===== config.mk =====
export PLATFORM = asap7
export DESIGN_NAME = fifo_drain_streamer
export DESIGN_NICKNAME = d
export VERILOG_FILES = /design/src/rtl/fifo_drain_streamer.sv
export SDC_FILE = /design/constraint.sdc
export NUM_CORES = 1
export LEC_CHECK = 0
export ABC_CLOCK_PERIOD_IN_PS = 260
export BUFFER_PORTS_ARGS = -buffer_cell BUFx2_ASAP7_75t_R
export CORE_UTILIZATION = 58
export CORNER = BC
export DETAILED_ROUTE_END_ITERATION = 16
export GPL_TIMING_DRIVEN = 1
export PLACE_DENSITY = 0.93
export REMOVE_ABC_BUFFERS = 1
export SYNTH_ARGS = -nofsm -noshare
export SYNTH_HDL_FRONTEND = slang
export SYNTH_SLANG_ARGS = --single-unit

===== constraint.sdc =====
# times in ps, capacitances in fF
create_clock -name clk -period 260 [get_ports clk]
set_input_delay 52 -clock clk [delete_from_list [all_inputs] [get_ports clk]]
set_output_delay 52 -clock clk [all_outputs]
set_load 1 [all_outputs]

===== src/rtl/fifo_drain_streamer.sv =====
// Drains a synchronous FIFO into a valid/ready stream through a 2-entry skid buffer.
// Optional STREAM_STATS_EN macro enables the delivered-word counter on words_out.
module fifo_drain_streamer #(
  parameter int FIFO_WIDTH = 16,
  parameter int SKID_DEPTH = 2
) (
  input  logic                  clk,
  input  logic                  rst,
  input  logic                  en,
  input  logic                  fifo_empty,
  input  logic [FIFO_WIDTH-1:0] fifo_data_out,
  input  logic                  fifo_underflow,
  output logic                  fifo_rd_en,
  output logic                  m_valid,
  input  logic                  m_ready,
  output logic [FIFO_WIDTH-1:0] m_data,
  output logic                  err_underflow,
  output logic [31:0]           words_out
);

  generate
    if (SKID_DEPTH != 2) begin : g_bad_skid_depth
      $error("fifo_drain_streamer: SKID_DEPTH must be 2");
    end
  endgenerate

  typedef enum logic [1:0] {
    OCC_EMPTY = 2'd0,
    OCC_ONE   = 2'd1,
    OCC_TWO   = 2'd2
  } occ_t;

  occ_t                  occ_q, occ_d;
  logic                  inflight_q, inflight_d;
  logic [FIFO_WIDTH-1:0] head_q, head_d;
  logic [FIFO_WIDTH-1:0] tail_q, tail_d;
  logic                  err_q, err_d;

  logic       pop;
  logic       push;
  logic [1:0] occ_cnt;
  logic [2:0] slots_used;

  assign occ_cnt    = occ_q;
  assign slots_used = {1'b0, occ_cnt} + {2'b00, inflight_q};
  assign m_valid    = (occ_q != OCC_EMPTY);
  assign m_data     = head_q;
  assign pop        = m_valid & m_ready;
  assign push       = inflight_q & ~fifo_underflow;

  // A pop this cycle frees a slot in time for the word returning next cycle.
  assign fifo_rd_en = en & ~fifo_empty & ((slots_used < 3'd2) | pop);

  assign err_underflow = err_q;

  always_ff @(posedge clk) begin
    if (rst) begin
      occ_q      <= OCC_EMPTY;
      inflight_q <= 1'b0;
      head_q     <= '0;
      tail_q     <= '0;
      err_q      <= 1'b0;
    end else begin
      occ_q      <= occ_d;
      inflight_q <= inflight_d;
      head_q     <= head_d;
      tail_q     <= tail_d;
      err_q      <= err_d;
    end
  end

  always_comb begin
    occ_d      = occ_q;
    head_d     = head_q;
    tail_d     = tail_q;
    inflight_d = fifo_rd_en;
    err_d      = err_q | (inflight_q & fifo_underflow);

    case ({push, pop})
      2'b10: begin
        case (occ_q)
          OCC_EMPTY: begin
            head_d = fifo_data_out;
            occ_d  = OCC_ONE;
          end
          OCC_ONE: begin
            tail_d = fifo_data_out;
            occ_d  = OCC_TWO;
          end
          default: occ_d = occ_q;
        endcase
      end
      2'b01: begin
        head_d = tail_q;
        occ_d  = (occ_q == OCC_TWO) ? OCC_ONE : OCC_EMPTY;
      end
      2'b11: begin
        // Head is leaving: with one entry the new word becomes the head directly.
        if (occ_q == OCC_ONE) begin
          head_d = fifo_data_out;
        end else begin
          head_d = tail_q;
          tail_d = fifo_data_out;
        end
      end
      default: begin
        occ_d = occ_q;
      end
    endcase
  end

`ifdef STREAM_STATS_EN
  logic [31:0] words_q;

  always_ff @(posedge clk) begin
    if (rst) begin
      words_q <= '0;
    end else if (pop) begin
      words_q <= words_q + 32'd1;
    end
  end

  assign words_out = words_q;
`else
  assign words_out = 32'd0;
`endif

endmodule


==> out/metrics.json, run 1 <==
{
  "post_synth_inst_count": 283,
  "floorplan.initialDensity": 0.606,
  "routed_via_density": 6.32,
  "worst_ir_drop_on_vdd_uv": 2850,
  "detail_route.first_pass.iterations": 3,
  "wirelength_m2_um": 208,
  "placer_congestion": 0.525,
  "hold-path-cell-count": 2,
  "amount_of_wire_on_m4_after_detailed_routing_um": 64,
  "drv_cap": 0,
  "critical_path_maximum_fanout": 20,
  "report.final.hold_viol_count": 0,
  "instance_count_after_placement_with_tap_cells_included": 364,
  "synthTopCellsByArea": "DFFHQNx1_ASAP7_75t_R (32%), BUFx2_ASAP7_75t_R (9.7%), OA21x2_ASAP7_75t_R (6.5%)",
  "detail_route.wirelength_um": 588,
  "placement.setup.worst_slack_ps": 32.6,
  "layoutNonFillerInstCount": 372,
  "maxSlewViolCount": 0,
  "route.vias.total": 2352,
  "avgRoutedWirePerCell_um": 1.58,
  "clock_latency_ps": 39,
  "die_area_um2": 91.4,
  "post_route_cells_drive_above_1_share": 0.399,
  "status": "finished, final reports clean",
  "drtIter0Drc": 50,
  "post_cts_resize_count": 0,
  "syn-mean-instance-area_um2": 0.117,
  "setup.worst_path.class": "reg2reg",
  "tightestPinTransition_ps": 106,
  "path_buf_inv": 2,
  "startpoint_type": "flip-flop",
  "design_power_total_w": 0.000406,
  "drc_errors": 0,
  "layout.nets": 339,
  "cp_slowest_cell": "DFFHQNx1_ASAP7_75t_R",
  "path_depth": 6,
  "async_flop_share": 0,
  "core_region_area_um2": 54.7,
  "grt_setup_unrepaired": "no",
  "tritoncts_clock_tree": "done",
  "global_route_total_usage_across_every_layer": 0.0824,
  "post_detail_place_hpwl_um": 441,
  "mostFrequentLayoutCells": "BUFx2_ASAP7_75t_R (46), DFFHQNx1_ASAP7_75t_R (36), TIELOx1_ASAP7_75t_R (32), INVx1_ASAP7_75t_R (29), AO21x1_ASAP7_75t_R (22)",
  "postSynthRegisterBits": 36,
  "die_y_um": 9.56,
  "synthDistinctLibCells": 25,
  "num_rows": 27,
  "type_of_destination_of_the_critical_path": "flip-flop",
  "power-per-cell-area_nw_per_um2": 11200,
  "timing.critical_path.arrival_ps": 270,
  "fmax_ghz": 4.34,
  "min_period_ps": 230,
  "cts_setup_buffers": 0,
  "die-width_um": 9.56,
  "antennaDiodeCount": 0,
  "critical-path-top-delay-family": "flip-flops",
  "cts_hold_buffers": 0,
  "p_leak_nw": 22.6,
  "holdCritPathClass": "in2reg",
  "cts_max_level": 2,
  "global_route.overflow_total": 0,
  "slowest_delay_ps": 67,
  "r2r_cells": 6,
  "synth_area_leader_cell": "DFFHQNx1_ASAP7_75t_R",
  "cts_bufs_inserted": 5,
  "layout_commonest_cell": "BUFx2_ASAP7_75t_R",
  "maximum_number_of_pins_on_one_net_before_global_route_repair": 23,
  "final_total_negative_setup_slack_ps": 0,
  "synth-warning-count": 1,
  "clkTransAtPathRegs_ps": 27,
  "clockBufferDepth": 2,
  "postSynth.topFlopCell": "DFFHQNx1_ASAP7_75t_R",
  "min_period_over_period": 0.886,
  "detailroute.wirelength.m3_um": 271,
  "worst_slew_margin_rel": 0.668,
  "grt_pass1_vias": 2251,
  "yosysSeqAreaShare": 0.317,
  "finalWorstSetupSlack_ps": 29.7,
  "cts_num_sinks": 36,
  "grt_first_pass_wirelength_um": 955,
  "synth_area_um2": 33.2,
  "clock_skew_ps": 3.25,
  "setup_viol": 0,
  "timing.critical_path.required_ps": 299,
  "worstPathCellList": "INVx1 > OR3x1 > BUFx3 > OR2x2 > AO21x1 > OA211x2",
  "antenna_violating_nets_post_route": 0,
  "post-synth-top-area-fraction": 0.317,
  "design.portCount": 73,
  "place.port_buffers": 40,
  "syn_to_final_growth_pct": 9.50,
  "clk_root_buffer_cell": "BUFx2_ASAP7_75t_R"
}
layer usage:
metal  global-route usage  share of wire  up-vias
M7                      0              0        -
M6                      0              0        0
M5                 0.0456          0.073        0
M4                 0.0312           0.11       48
M3                  0.156           0.46      147
M2                  0.172           0.35     1210
M1                      -              -      947
path summary, 6_finish.rpt:
kind / start / to / slack, ps
setup / recovery: occ_cnt[1] / m_data[4] / 30
hold / removal: fifo_data_out[4] / m_data[4] / 33
setup reg to reg: occ_cnt[1] / m_data[4] / 30
hold reg to reg: m_data[7] / m_data[7] / 43
where the power goes:
part / internal (W) / leakage [nW] / total (W) / switching (W)
logic: 0.0000241 / 16.1 / 0.0000545 / 0.0000305
clock network: 0.0000588 / 0.538 / 0.000132 / 0.0000728
registers: 0.000215 / 5.92 / 0.000220 / 0.00000450
total: 0.000298 / 22.6 / 0.000406 / 0.000108
sequential cells by signal, indices dropped and copies added (netlist names):
signal	flops
m_data	16
occ_cnt	2
inflight_q	1
err_underflow	1
tail_q	16
cell type report:
| class | count | area, um2 |
|---|---|---|
| Fill cell | 310 | 18.4 |
| Multi-Input combinational cell | 167 | 17.4 |
| Sequential cell | 36 | 10.5 |
| Timing Repair Buffer | 45 | 3.35 |
| Tap cell | 54 | 1.57 |
| Tie cell | 32 | 1.40 |
| Inverter | 30 | 1.34 |
| Clock buffer | 7 | 0.671 |
| Clock inverter | 1 | 0.0729 |
logic make-up after synthesis:
family / after synthesis / synth area share
AOI/OAI and AO/OA: 94 / 0.325
other: 1 / 0.00132
and+or+nand+nor: 73 / 0.200
buffers and inverters: 79 / 0.157
DFF: 36 / 0.317
metrics by stage:
stage,instance area (um2),util,hold slack [ps]
after floorplan,30.6,-,40.3
after global placement,35.6,0.650,42.4
after detailed placement,35.6,0.650,42.6
after CTS,36.3,0.663,32.2
after global routing,36.3,0.663,31.0
final,36.3,0.663,33.0
cells in the mapped netlist, types with 2 or more instances:
cell type             instances
AND3x1_ASAP7_75t_R            6
BUFx2_ASAP7_75t_R            44
OR3x1_ASAP7_75t_R             8
AOI21x1_ASAP7_75t_R          10
OA211x2_ASAP7_75t_R          16
NAND2x1_ASAP7_75t_R          13
OAI21x1_ASAP7_75t_R          10
AND2x2_ASAP7_75t_R           20
INVx1_ASAP7_75t_R            29
NAND2x2_ASAP7_75t_R           2
NOR2x1_ASAP7_75t_R           11
AO21x1_ASAP7_75t_R           22
DFFHQNx1_ASAP7_75t_R         36
OAI22x1_ASAP7_75t_R           8
OA21x2_ASAP7_75t_R           21
AOI221x1_ASAP7_75t_R          4
AND2x4_ASAP7_75t_R            2
BUFx6f_ASAP7_75t_R            4
OR2x2_ASAP7_75t_R            11
No activity file was read; power rests on OpenSTA's default activity.
==> run 2: changes to the inputs <==
--- a/config.mk
+++ b/config.mk
@@ -12,7 +12,7 @@
 export DETAILED_ROUTE_END_ITERATION = 16
 export GPL_TIMING_DRIVEN = 1
 export PLACE_DENSITY = 0.93
-export REMOVE_ABC_BUFFERS = 1
+export RECOVER_POWER = 100
 export SYNTH_ARGS = -nofsm -noshare
 export SYNTH_HDL_FRONTEND = slang
 export SYNTH_SLANG_ARGS = --single-unit
==> run 2 against run 1 <==
  * Combinational power is 1% lower
  * Sequential power hardly changed
  * Clock power is 5% lower
  * Clock skew is 0.30 ps higher
  * Final cell count is 0.27% lower
  * Wire length is 0.51% lower
  * Via count is 0.68% lower
  * Highest routed layer unchanged
  * Critical path depth is 1 higher
  * Worst setup slack worse by 4.3 ps
==> out/metrics.json, run 2 (same netlist as run 1, synthesis figures left out) <==
{
  "detailroute.wirelength.m3": {"value": 253, "unit": "um", "change": "was 271 um"},
  "nFillCells": {"value": 322, "change": "was 310"},
  "setup_viol": {"value": 0, "change": "unchanged"},
  "die_y": {"value": 9.56, "unit": "um", "change": "unchanged"},
  "avgRoutedWirePerCell": {"value": 1.58, "unit": "um", "change": "about the same"},
  "timing.critical_path.arrival": {"value": 273, "unit": "ps", "change": "was 270 ps"},
  "startpoint": {"value": "occ_cnt[0]", "change": "was occ_cnt[1]"},
  "power.share.combinational": {"value": 0.135, "change": "was 0.134"},
  "report.final.hold_viol_count": {"value": 0, "change": "unchanged"},
  "maximum_number_of_pins_on_one_net_before_global_route_repair": {"value": 23, "change": "unchanged"},
  "cts_max_level": {"value": 2, "change": "unchanged"},
  "detail_route.first_pass.iterations": {"value": 4, "change": "was 3"},
  "post-route-cell-area": {"value": 36.0, "unit": "um2", "change": "was 36.3 um2"},
  "timing.rr.start": {"value": "occ_cnt[0]", "change": "was occ_cnt[1]"},
  "cts_bufs_inserted": {"value": 5, "change": "unchanged"},
  "instance_count_after_placement_with_tap_cells_included": {"value": 364, "change": "unchanged"},
  "amount_of_wire_on_m4_after_detailed_routing": {"value": 80, "unit": "um", "change": "was 64 um"},
  "final_total_negative_setup_slack": {"value": 0, "unit": "ps", "change": "unchanged"},
  "dpl-instance-area": {"value": 35.6, "unit": "um2", "change": "unchanged"},
  "grt_first_pass_wirelength": {"value": 945, "unit": "um", "change": "was 955 um"},
  "clockBufferDepth": {"value": 2, "change": "unchanged"},
  "post_cts_resize_count": {"value": 0, "change": "unchanged"},
  "fmax": {"value": 4.26, "unit": "GHz", "change": "was 4.34 GHz"},
  "drtIter0Drc": {"value": 69, "change": "was 50"},
  "worst-r2r-setup-slack": {"value": 25, "unit": "ps", "change": "was 30 ps"},
  "critical_path_maximum_fanout": {"value": 20, "change": "unchanged"},
  "die_area": {"value": 91.4, "unit": "um2", "change": "unchanged"},
  "worst_ir_drop_on_vdd": {"value": 2390, "unit": "uV", "change": "was 2850 uV"},
  "cts_hold_buffers": {"value": 0, "change": "unchanged"},
  "place.port_buffers": {"value": 40, "change": "unchanged"},
  "timing.critical_path.required": {"value": 299, "unit": "ps", "change": "about the same"},
  "type_of_destination_of_the_critical_path": {"value": "flip-flop", "change": "unchanged"},
  "r2r_cells": {"value": 7, "change": "was 6"},
  "cts_num_sinks": {"value": 36, "change": "unchanged"},
  "floorplan.initialDensity": {"value": 0.606, "change": "unchanged"},
  "design.portCount": {"value": 73, "change": "unchanged"},
  "drc_errors": {"value": 0, "change": "unchanged"},
  "clock_power_share": {"value": 0.314, "change": "was 0.324"},
  "antennaDiodeCount": {"value": 0, "change": "unchanged"},
  "global_route.overflow_total": {"value": 0, "change": "unchanged"},
  "postLayoutCoreUtil": {"value": 0.659, "change": "was 0.663"},
  "setup.worst_path.class": {"value": "reg2reg", "change": "unchanged"},
  "post_route_cells_drive_above_1_share": {"value": 0.394, "change": "was 0.399"},
  "route.vias.total": {"value": 2336, "change": "was 2,352"},
  "regToRegEndpoint": {"value": "tail_q[14]", "change": "was m_data[4]"},
  "tritoncts_clock_tree": {"value": "done", "change": "unchanged"},
  "switching_share": {"value": 0.259, "change": "was 0.266"},
  "worst_slew_margin_rel": {"value": 0.650, "change": "was 0.668"},
  "clk_root_buffer_cell": {"value": "BUFx2_ASAP7_75t_R", "change": "unchanged"},
  "power-per-cell-area": {"value": 11000, "unit": "nW/um2", "change": "was 11,200 nW/um2"},
  "power_report.internal_total": {"value": 0.000295, "unit": "W", "change": "was 0.000298 W"},
  "finalWorstSetupSlack": {"value": 25.4, "unit": "ps", "change": "was 29.7 ps"},
  "maxSlewViolCount": {"value": 0, "change": "unchanged"},
  "post_detail_place_hpwl": {"value": 441, "unit": "um", "change": "about the same"},
  "holdCritPathClass": {"value": "in2reg", "change": "unchanged"},
  "min_period_over_period": {"value": 0.902, "change": "was 0.886"},
  "layout.nets": {"value": 339, "change": "unchanged"},
  "routed_via_density": {"value": 6.30, "change": "was 6.32"},
  "cts_setup_buffers": {"value": 0, "change": "unchanged"},
  "num_rows": {"value": 27, "change": "unchanged"},
  "grt_setup_unrepaired": {"value": "no", "change": "unchanged"},
  "mostFrequentLayoutCells": {"value": "BUFx2_ASAP7_75t_R (49), DFFHQNx1_ASAP7_75t_R (36), TIELOx1_ASAP7_75t_R (32), INVx1_ASAP7_75t_R (30)", "change": "was BUFx2_ASAP7_75t_R (46), DFFHQNx1_ASAP7_75t_R (36), TIELOx1_ASAP7_75t_R (32), INVx1_ASAP7_75t_R (29), AO21x1_ASAP7_75t_R (22)"},
  "drv_cap": {"value": 0, "change": "unchanged"},
  "status": {"value": "finished, final reports clean", "change": "unchanged"},
  "p_leak": {"value": 22.2, "unit": "nW", "change": "was 22.6 nW"},
  "antenna_violating_nets_post_route": {"value": 0, "change": "unchanged"},
  "grt_pass1_vias": {"value": 2184, "change": "was 2,251"},
  "power.switching": {"value": 0.000103, "unit": "W", "change": "was 0.000108 W"},
  "layoutNonFillerInstCount": {"value": 371, "change": "was 372"},
  "placement.setup.worst_slack": {"value": 37.2, "unit": "ps", "change": "was 32.6 ps"},
  "startpoint_type": {"value": "flip-flop", "change": "unchanged"},
  "detail_route.wirelength": {"value": 585, "unit": "um", "change": "was 588 um"},
  "critPathCapture": {"value": "tail_q[14]", "change": "was m_data[4]"},
  "core_region_area": {"value": 54.7, "unit": "um2", "change": "unchanged"},
  "global_route_total_usage_across_every_layer": {"value": 0.0812, "change": "was 0.0824"},
  "die-width": {"value": 9.56, "unit": "um", "change": "unchanged"},
  "clock_skew": {"value": 3.55, "unit": "ps", "change": "was 3.25 ps"},
  "wirelength_m2": {"value": 209, "unit": "um", "change": "was 208 um"},
  "sequentialPowerShare": {"value": 0.551, "change": "was 0.541"},
  "clock_latency": {"value": 39, "unit": "ps", "change": "about the same"},
  "layout_commonest_cell": {"value": "BUFx2_ASAP7_75t_R", "change": "unchanged"},
  "clkTransAtPathRegs": {"value": 25, "unit": "ps", "change": "was 27 ps"},
  "min_period": {"value": 235, "unit": "ps", "change": "was 230 ps"},
  "tightestPinTransition": {"value": 112, "unit": "ps", "change": "was 106 ps"},
  "syn_to_final_growth": {"value": 8.71, "unit": "%", "change": "was 9.50%"},
  "placer_congestion": {"value": 0.536, "change": "was 0.525"}
}
==> run 2: power by group through the flow <==
stage	Combinational, W	Sequential [W]	Clock [W]
2_1_floorplan	0.0000473	0.000227	0
3_3_place_gp	0.0000535	0.000228	0
3_5_place_dp	0.0000538	0.000228	0
4_1_cts	0.0000539	0.000219	0.000126
5_1_grt	0.0000569	0.000220	0.000133
6_report	0.0000537	0.000219	0.000125
==> run 2: through the flow <==
step / power (W) / hold slack (ps)
after global routing: 0.000410 / 32.4
after detailed placement: 0.000282 / 42.6
after CTS: 0.000399 / 33.8
after floorplan: 0.000274 / 40.7
final: 0.000398 / 33.8
after global placement: 0.000281 / 42.2
==> run 2: cell type report <==
type / instances / area [um2] / area share
Timing Repair Buffer: 45 / 3.31 / 0.0918
Multi-Input combinational cell: 167 / 17.3 / 0.479
Clock buffer: 7 / 0.671 / 0.0186
Tie cell: 32 / 1.40 / 0.0388
Sequential cell: 36 / 10.5 / 0.291
Inverter: 30 / 1.31 / 0.0364
Tap cell: 54 / 1.57 / 0.0437
==> run 2: layer usage <==
| metal | vias up | share of wire | global-route usage |
|---|---|---|---|
| M4 | 46 | 0.14 | 0.0367 |
| M7 | - | 0 | 0 |
| M1 | 946 | - | - |
| M5 | 0 | 0.070 | 0.0422 |
| M6 | 0 | 0 | 0 |
| M3 | 171 | 0.43 | 0.146 |
| M2 | 1173 | 0.36 | 0.176 |
==> run 2: critical path: stages, from the launching register on <==
cell and delay (ps):
DFFHQNx1_ASAP7_75t_R 63, AND2x2_ASAP7_75t_R 26, INVx1_ASAP7_75t_R 14, NAND2x2_ASAP7_75t_R 26
AOI211x1_ASAP7_75t_R 21, BUFx2_ASAP7_75t_R 39, AND2x2_ASAP7_75t_R 25, OA21x2_ASAP7_75t_R 16
==> run 2: worst min path at each step <==
stage                            startpoint          to  slack [ps]  cells past startpoint
after CTS                 fifo_data_out[14]  m_data[14]          34                      2
final                     fifo_data_out[15]  m_data[15]          34                      2
after detailed placement          m_data[7]   m_data[7]          43                      1
after floorplan                  m_data[12]  m_data[12]          41                      1
after global placement           m_data[12]  m_data[12]          42                      1
after global routing      fifo_data_out[14]  m_data[14]          32                      2
==> run 3: changes to the inputs <==
--- a/config.mk
+++ b/config.mk
@@ -5,9 +5,10 @@
 export SDC_FILE = /design/constraint.sdc
 export NUM_CORES = 1
 export LEC_CHECK = 0
+export ABC_AREA = 1
 export ABC_CLOCK_PERIOD_IN_PS = 260
 export BUFFER_PORTS_ARGS = -buffer_cell BUFx2_ASAP7_75t_R
-export CORE_UTILIZATION = 58
+export CORE_UTILIZATION = 60
 export CORNER = BC
 export DETAILED_ROUTE_END_ITERATION = 16
 export GPL_TIMING_DRIVEN = 1
==> run 3 against run 2 <==
  * Fmax down 5.4%
  * Via count rose by 23%
  * Non-clock buffer count rose by 1
  * Flip-flop and latch count unchanged
  * Final cell count grew 23%
  * First-iteration DRC count is 57% lower
  * Power rose by 24%
  * Combinational power grew to 2.6 times the previous value
  * Critical path depth decreased by 2
  * Sequential share of layout area is 4.7 points lower
  * Synthesized cell count up 29%
==> out/metrics.json, run 3 <==
{
  "postSynth.topFlopCell": {"value": "DFFHQNx1_ASAP7_75t_R", "change": "unchanged"},
  "timing.critical_path.required": {"value": 208, "unit": "ps", "change": "was 299 ps"},
  "report.final.hold_viol_count": {"value": 0, "change": "unchanged"},
  "maxSlewViolCount": {"value": 0, "change": "unchanged"},
  "p_leak": {"value": 24.1, "unit": "nW", "change": "was 22.2 nW"},
  "drc_errors": {"value": 0, "change": "unchanged"},
  "post-synth-top-area-fraction": {"value": 0.262, "change": "was 0.317"},
  "amount_of_wire_on_m4_after_detailed_routing": {"value": 72, "unit": "um", "change": "was 80 um"},
  "global_route_total_usage_across_every_layer": {"value": 0.0879, "change": "was 0.0812"},
  "mostFrequentLayoutCells": {"value": "AOI21x1_ASAP7_75t_R (75), NAND2x1_ASAP7_75t_R (70), INVx1_ASAP7_75t_R (56), BUFx2_ASAP7_75t_R (48), DFFHQNx1_ASAP7_75t_R (36)", "change": "was BUFx2_ASAP7_75t_R (49), DFFHQNx1_ASAP7_75t_R (36), TIELOx1_ASAP7_75t_R (32), INVx1_ASAP7_75t_R (30)"},
  "design_power_total": {"value": 0.000495, "unit": "W", "change": "was 0.000398 W"},
  "fmax": {"value": 4.03, "unit": "GHz", "change": "was 4.26 GHz"},
  "core_region_area": {"value": 63.4, "unit": "um2", "change": "was 54.7 um2"},
  "wirelength_m2": {"value": 244, "unit": "um", "change": "was 209 um"},
  "path_buf_inv": {"value": 1, "change": "was 2"},
  "place.port_buffers": {"value": 40, "change": "unchanged"},
  "layout_commonest_cell": {"value": "AOI21x1_ASAP7_75t_R", "change": "was BUFx2_ASAP7_75t_R"},
  "syn-mean-instance-area": {"value": 0.110, "unit": "um2", "change": "was 0.117 um2"},
  "detail_route.wirelength": {"value": 719, "unit": "um", "change": "was 585 um"},
  "avgRoutedWirePerCell": {"value": 1.57, "unit": "um", "change": "was 1.58 um"},
  "post_route_cells_drive_above_1_share": {"value": 0.163, "change": "was 0.394"},
  "cts_bufs_inserted": {"value": 5, "change": "unchanged"},
  "power.switching": {"value": 0.000167, "unit": "W", "change": "was 0.000103 W"},
  "cts_num_sinks": {"value": 36, "change": "unchanged"},
  "startpoint_type": {"value": "flip-flop", "change": "unchanged"},
  "slowest_delay": {"value": 58, "unit": "ps", "change": "was 63 ps"},
  "post_cts_resize_count": {"value": 0, "change": "unchanged"},
  "synthTopCellsByArea": {"value": "DFFHQNx1_ASAP7_75t_R (26%), AOI21x1_ASAP7_75t_R (22%), NAND2x1_ASAP7_75t_R (15%)", "change": "was DFFHQNx1_ASAP7_75t_R (32%), BUFx2_ASAP7_75t_R (9.7%), OA21x2_ASAP7_75t_R (6.5%)"},
  "switching_share": {"value": 0.337, "change": "was 0.259"},
  "timing.critical_path.mode_cell": {"value": "NAND2x1_ASAP7_75t_R", "change": "was AND2x2_ASAP7_75t_R"},
  "antenna_violating_nets_post_route": {"value": 0, "change": "unchanged"},
  "type_of_destination_of_the_critical_path": {"value": "primary output", "change": "was flip-flop"},
  "finalHoldWorstSlack": {"value": 22.5, "unit": "ps", "change": "was 33.8 ps"},
  "clk_root_buffer_cell": {"value": "BUFx2_ASAP7_75t_R", "change": "unchanged"},
  "cts_setup_buffers": {"value": 0, "change": "unchanged"},
  "syn_to_final_growth": {"value": 7.17, "unit": "%", "change": "was 8.71%"},
  "critical_path_maximum_fanout": {"value": 5, "change": "was 20"},
  "placer_congestion": {"value": 0.552, "change": "was 0.536"},
  "clock_latency": {"value": 38, "unit": "ps", "change": "was 39 ps"},
  "design.portCount": {"value": 73, "change": "unchanged"},
  "tritoncts_clock_tree": {"value": "done", "change": "unchanged"},
  "power.share.combinational": {"value": 0.277, "change": "was 0.135"},
  "post_detail_place_hpwl": {"value": 546, "unit": "um", "change": "was 441 um"},
  "cp_slowest_cell": {"value": "DFFHQNx1_ASAP7_75t_R", "change": "unchanged"},
  "tightestPinTransition": {"value": 133, "unit": "ps", "change": "was 112 ps"},
  "route.vias.total": {"value": 2863, "change": "was 2,336"},
  "min_period": {"value": 248, "unit": "ps", "change": "was 235 ps"},
  "drtIter0Drc": {"value": 30, "change": "was 69"},
  "power-per-cell-area": {"value": 11500, "unit": "nW/um2", "change": "was 11,000 nW/um2"},
  "sequentialPowerShare": {"value": 0.466, "change": "was 0.551"},
  "synth_area": {"value": 40.0, "unit": "um2", "change": "was 33.2 um2"},
  "clockBufferDepth": {"value": 2, "change": "unchanged"},
  "post_synth_inst_count": {"value": 365, "change": "was 283"},
  "min_period_over_period": {"value": 0.954, "change": "was 0.902"},
  "grt_setup_unrepaired": {"value": "no", "change": "unchanged"},
  "synth_area_leader_cell": {"value": "DFFHQNx1_ASAP7_75t_R", "change": "unchanged"},
  "timing.critical_path.arrival": {"value": 196, "unit": "ps", "change": "was 273 ps"},
  "synth-warning-count": {"value": 1, "change": "unchanged"},
  "cts_max_level": {"value": 2, "change": "unchanged"},
  "setup_viol": {"value": 0, "change": "unchanged"},
  "status": {"value": "finished, final reports clean", "change": "unchanged"},
  "setup.worst_path.class": {"value": "reg2out", "change": "was reg2reg"},
  "routed_via_density": {"value": 6.25, "change": "was 6.30"},
  "grt_first_pass_wirelength": {"value": 1170, "unit": "um", "change": "was 945 um"},
  "postSynthRegisterBits": {"value": 36, "change": "unchanged"},
  "worst-r2r-setup-slack": {"value": 28, "unit": "ps", "change": "was 25 ps"},
  "num_rows": {"value": 29, "change": "was 27"},
  "grt_pass1_vias": {"value": 2742, "change": "was 2,184"},
  "worstPathCellList": {"value": "NAND2x1 > NAND2x2 > NAND2x1 > AND3x1 > BUFx2", "change": "was AND2x2 > INVx1 > NAND2x2 > AOI211x1 > BUFx2 > AND2x2 > OA21x2"},
  "floorplan.initialDensity": {"value": 0.631, "change": "was 0.606"},
  "die-width": {"value": 10.2, "unit": "um", "change": "was 9.56 um"},
  "detailroute.wirelength.m3": {"value": 357, "unit": "um", "change": "was 253 um"},
  "drv_cap": {"value": 0, "change": "unchanged"},
  "die_area": {"value": 103, "unit": "um2", "change": "was 91.4 um2"},
  "holdCritPathClass": {"value": "in2reg", "change": "unchanged"},
  "final_total_negative_setup_slack": {"value": 0, "unit": "ps", "change": "unchanged"},
  "global_route.overflow_total": {"value": 0, "change": "unchanged"},
  "cts_hold_buffers": {"value": 0, "change": "unchanged"},
  "maximum_number_of_pins_on_one_net_before_global_route_repair": {"value": 24, "change": "was 23"},
  "top_cells_by_instance_count_after_synthesis": {"value": "AOI21x1_ASAP7_75t_R (75), NAND2x1_ASAP7_75t_R (68), INVx1_ASAP7_75t_R (55)", "change": "was BUFx2_ASAP7_75t_R (44), DFFHQNx1_ASAP7_75t_R (36), INVx1_ASAP7_75t_R (29)"},
  "yosysMostFrequentCell": {"value": "AOI21x1_ASAP7_75t_R", "change": "was BUFx2_ASAP7_75t_R"},
  "antennaDiodeCount": {"value": 0, "change": "unchanged"},
  "yosysSeqAreaShare": {"value": 0.262, "change": "was 0.317"},
  "worst_ir_drop_on_vdd": {"value": 2890, "unit": "uV", "change": "was 2390 uV"},
  "critical-path-top-delay-family": {"value": "simple AND/OR/NAND/NOR gates", "change": "unchanged"},
  "clkTransAtPathRegs": {"value": 24, "unit": "ps", "change": "was 25 ps"},
  "layout.nets": {"value": 422, "change": "was 339"},
  "die_y": {"value": 10.2, "unit": "um", "change": "was 9.56 um"},
  "synthDistinctLibCells": {"value": 21, "change": "was 25"},
  "detail_route.first_pass.iterations": {"value": 3, "change": "was 4"},
  "clock_power_share": {"value": 0.258, "change": "was 0.314"},
  "async_flop_share": {"value": 0, "change": "unchanged"},
  "worst_slew_margin_rel": {"value": 0.584, "change": "was 0.650"},
  "power_report.internal_total": {"value": 0.000328, "unit": "W", "change": "was 0.000295 W"},
  "clock_skew": {"value": 2.59, "unit": "ps", "change": "was 3.55 ps"}
}
-- run 3: cell types whose count changed in the layout (fill, tap and decap cells not counted), moves of 9 or more --
cell                 delta
AOI21x1_ASAP7_75t_R    +65
NAND2x1_ASAP7_75t_R    +57
INVx1_ASAP7_75t_R      +26
OA21x2_ASAP7_75t_R     -20
AND2x2_ASAP7_75t_R     -19
OA211x2_ASAP7_75t_R    -16
OAI21x1_ASAP7_75t_R    +15
OR2x2_ASAP7_75t_R      -11
NOR2x1_ASAP7_75t_R      +9
-- run 3: per-stage QoR --
| step | instances | area, um2 | worst slack (ps) | utilization |
|---|---|---|---|---|
| 2_1_floorplan | 396 | 41.4 | 77.9 | - |
| 3_3_place_gp | 451 | 42.4 | 51.8 | 0.669 |
| 3_5_place_dp | 451 | 42.4 | 48.3 | 0.669 |
| 4_1_cts | 458 | 43.1 | 11.3 | 0.679 |
| 5_1_grt | 458 | 42.9 | 4.24 | 0.677 |
| 6_report | 458 | 42.9 | 12.1 | 0.677 |
-- run 3: final timing paths --
check / endpoint / cells past startpoint / start
setup / recovery: fifo_rd_en / 5 / occ_cnt[0]
hold / removal: inflight_q / 2 / en
setup reg to reg: tail_q[4] / 6 / occ_cnt[0]
hold reg to reg: tail_q[4] / 2 / tail_q[4]
-- run 3: cells by family after synthesis --
logic type | share of synthesized area
AND/OR/NAND/NOR | 0.233
buffers and inverters | 0.170
AO/OA/AOI/OAI | 0.333
flip-flops | 0.262
other | 0.00109
-- run 3: metal layers --
layer,share of wire,GRT usage
M7,0,0
M6,0,0
M5,0.063,0.0332
M4,0.10,0.0310
M3,0.50,0.181
M2,0.34,0.182
-- run 3: cell type report --
| type | count | area [um2] |
|---|---|---|
| inverters | 59 | 2.62 |
| repair buffers | 46 | 3.47 |
| multi-input cells | 220 | 22.6 |
| tie cells | 32 | 1.40 |
| clock buffers | 7 | 0.671 |
| fillers | 357 | 20.5 |
| well taps | 58 | 1.69 |
| flip-flops and latches | 36 | 10.5 |
-- run 3: power by group through the flow --
stage	Clock, W	Sequential [W]	Combinational (W)
global route	0.000133	0.000231	0.000144
detailed placement	0	0.000239	0.000137
CTS	0.000128	0.000231	0.000138
global placement	0	0.000239	0.000135
finish	0.000127	0.000230	0.000137
floorplan	0	0.000239	0.000124
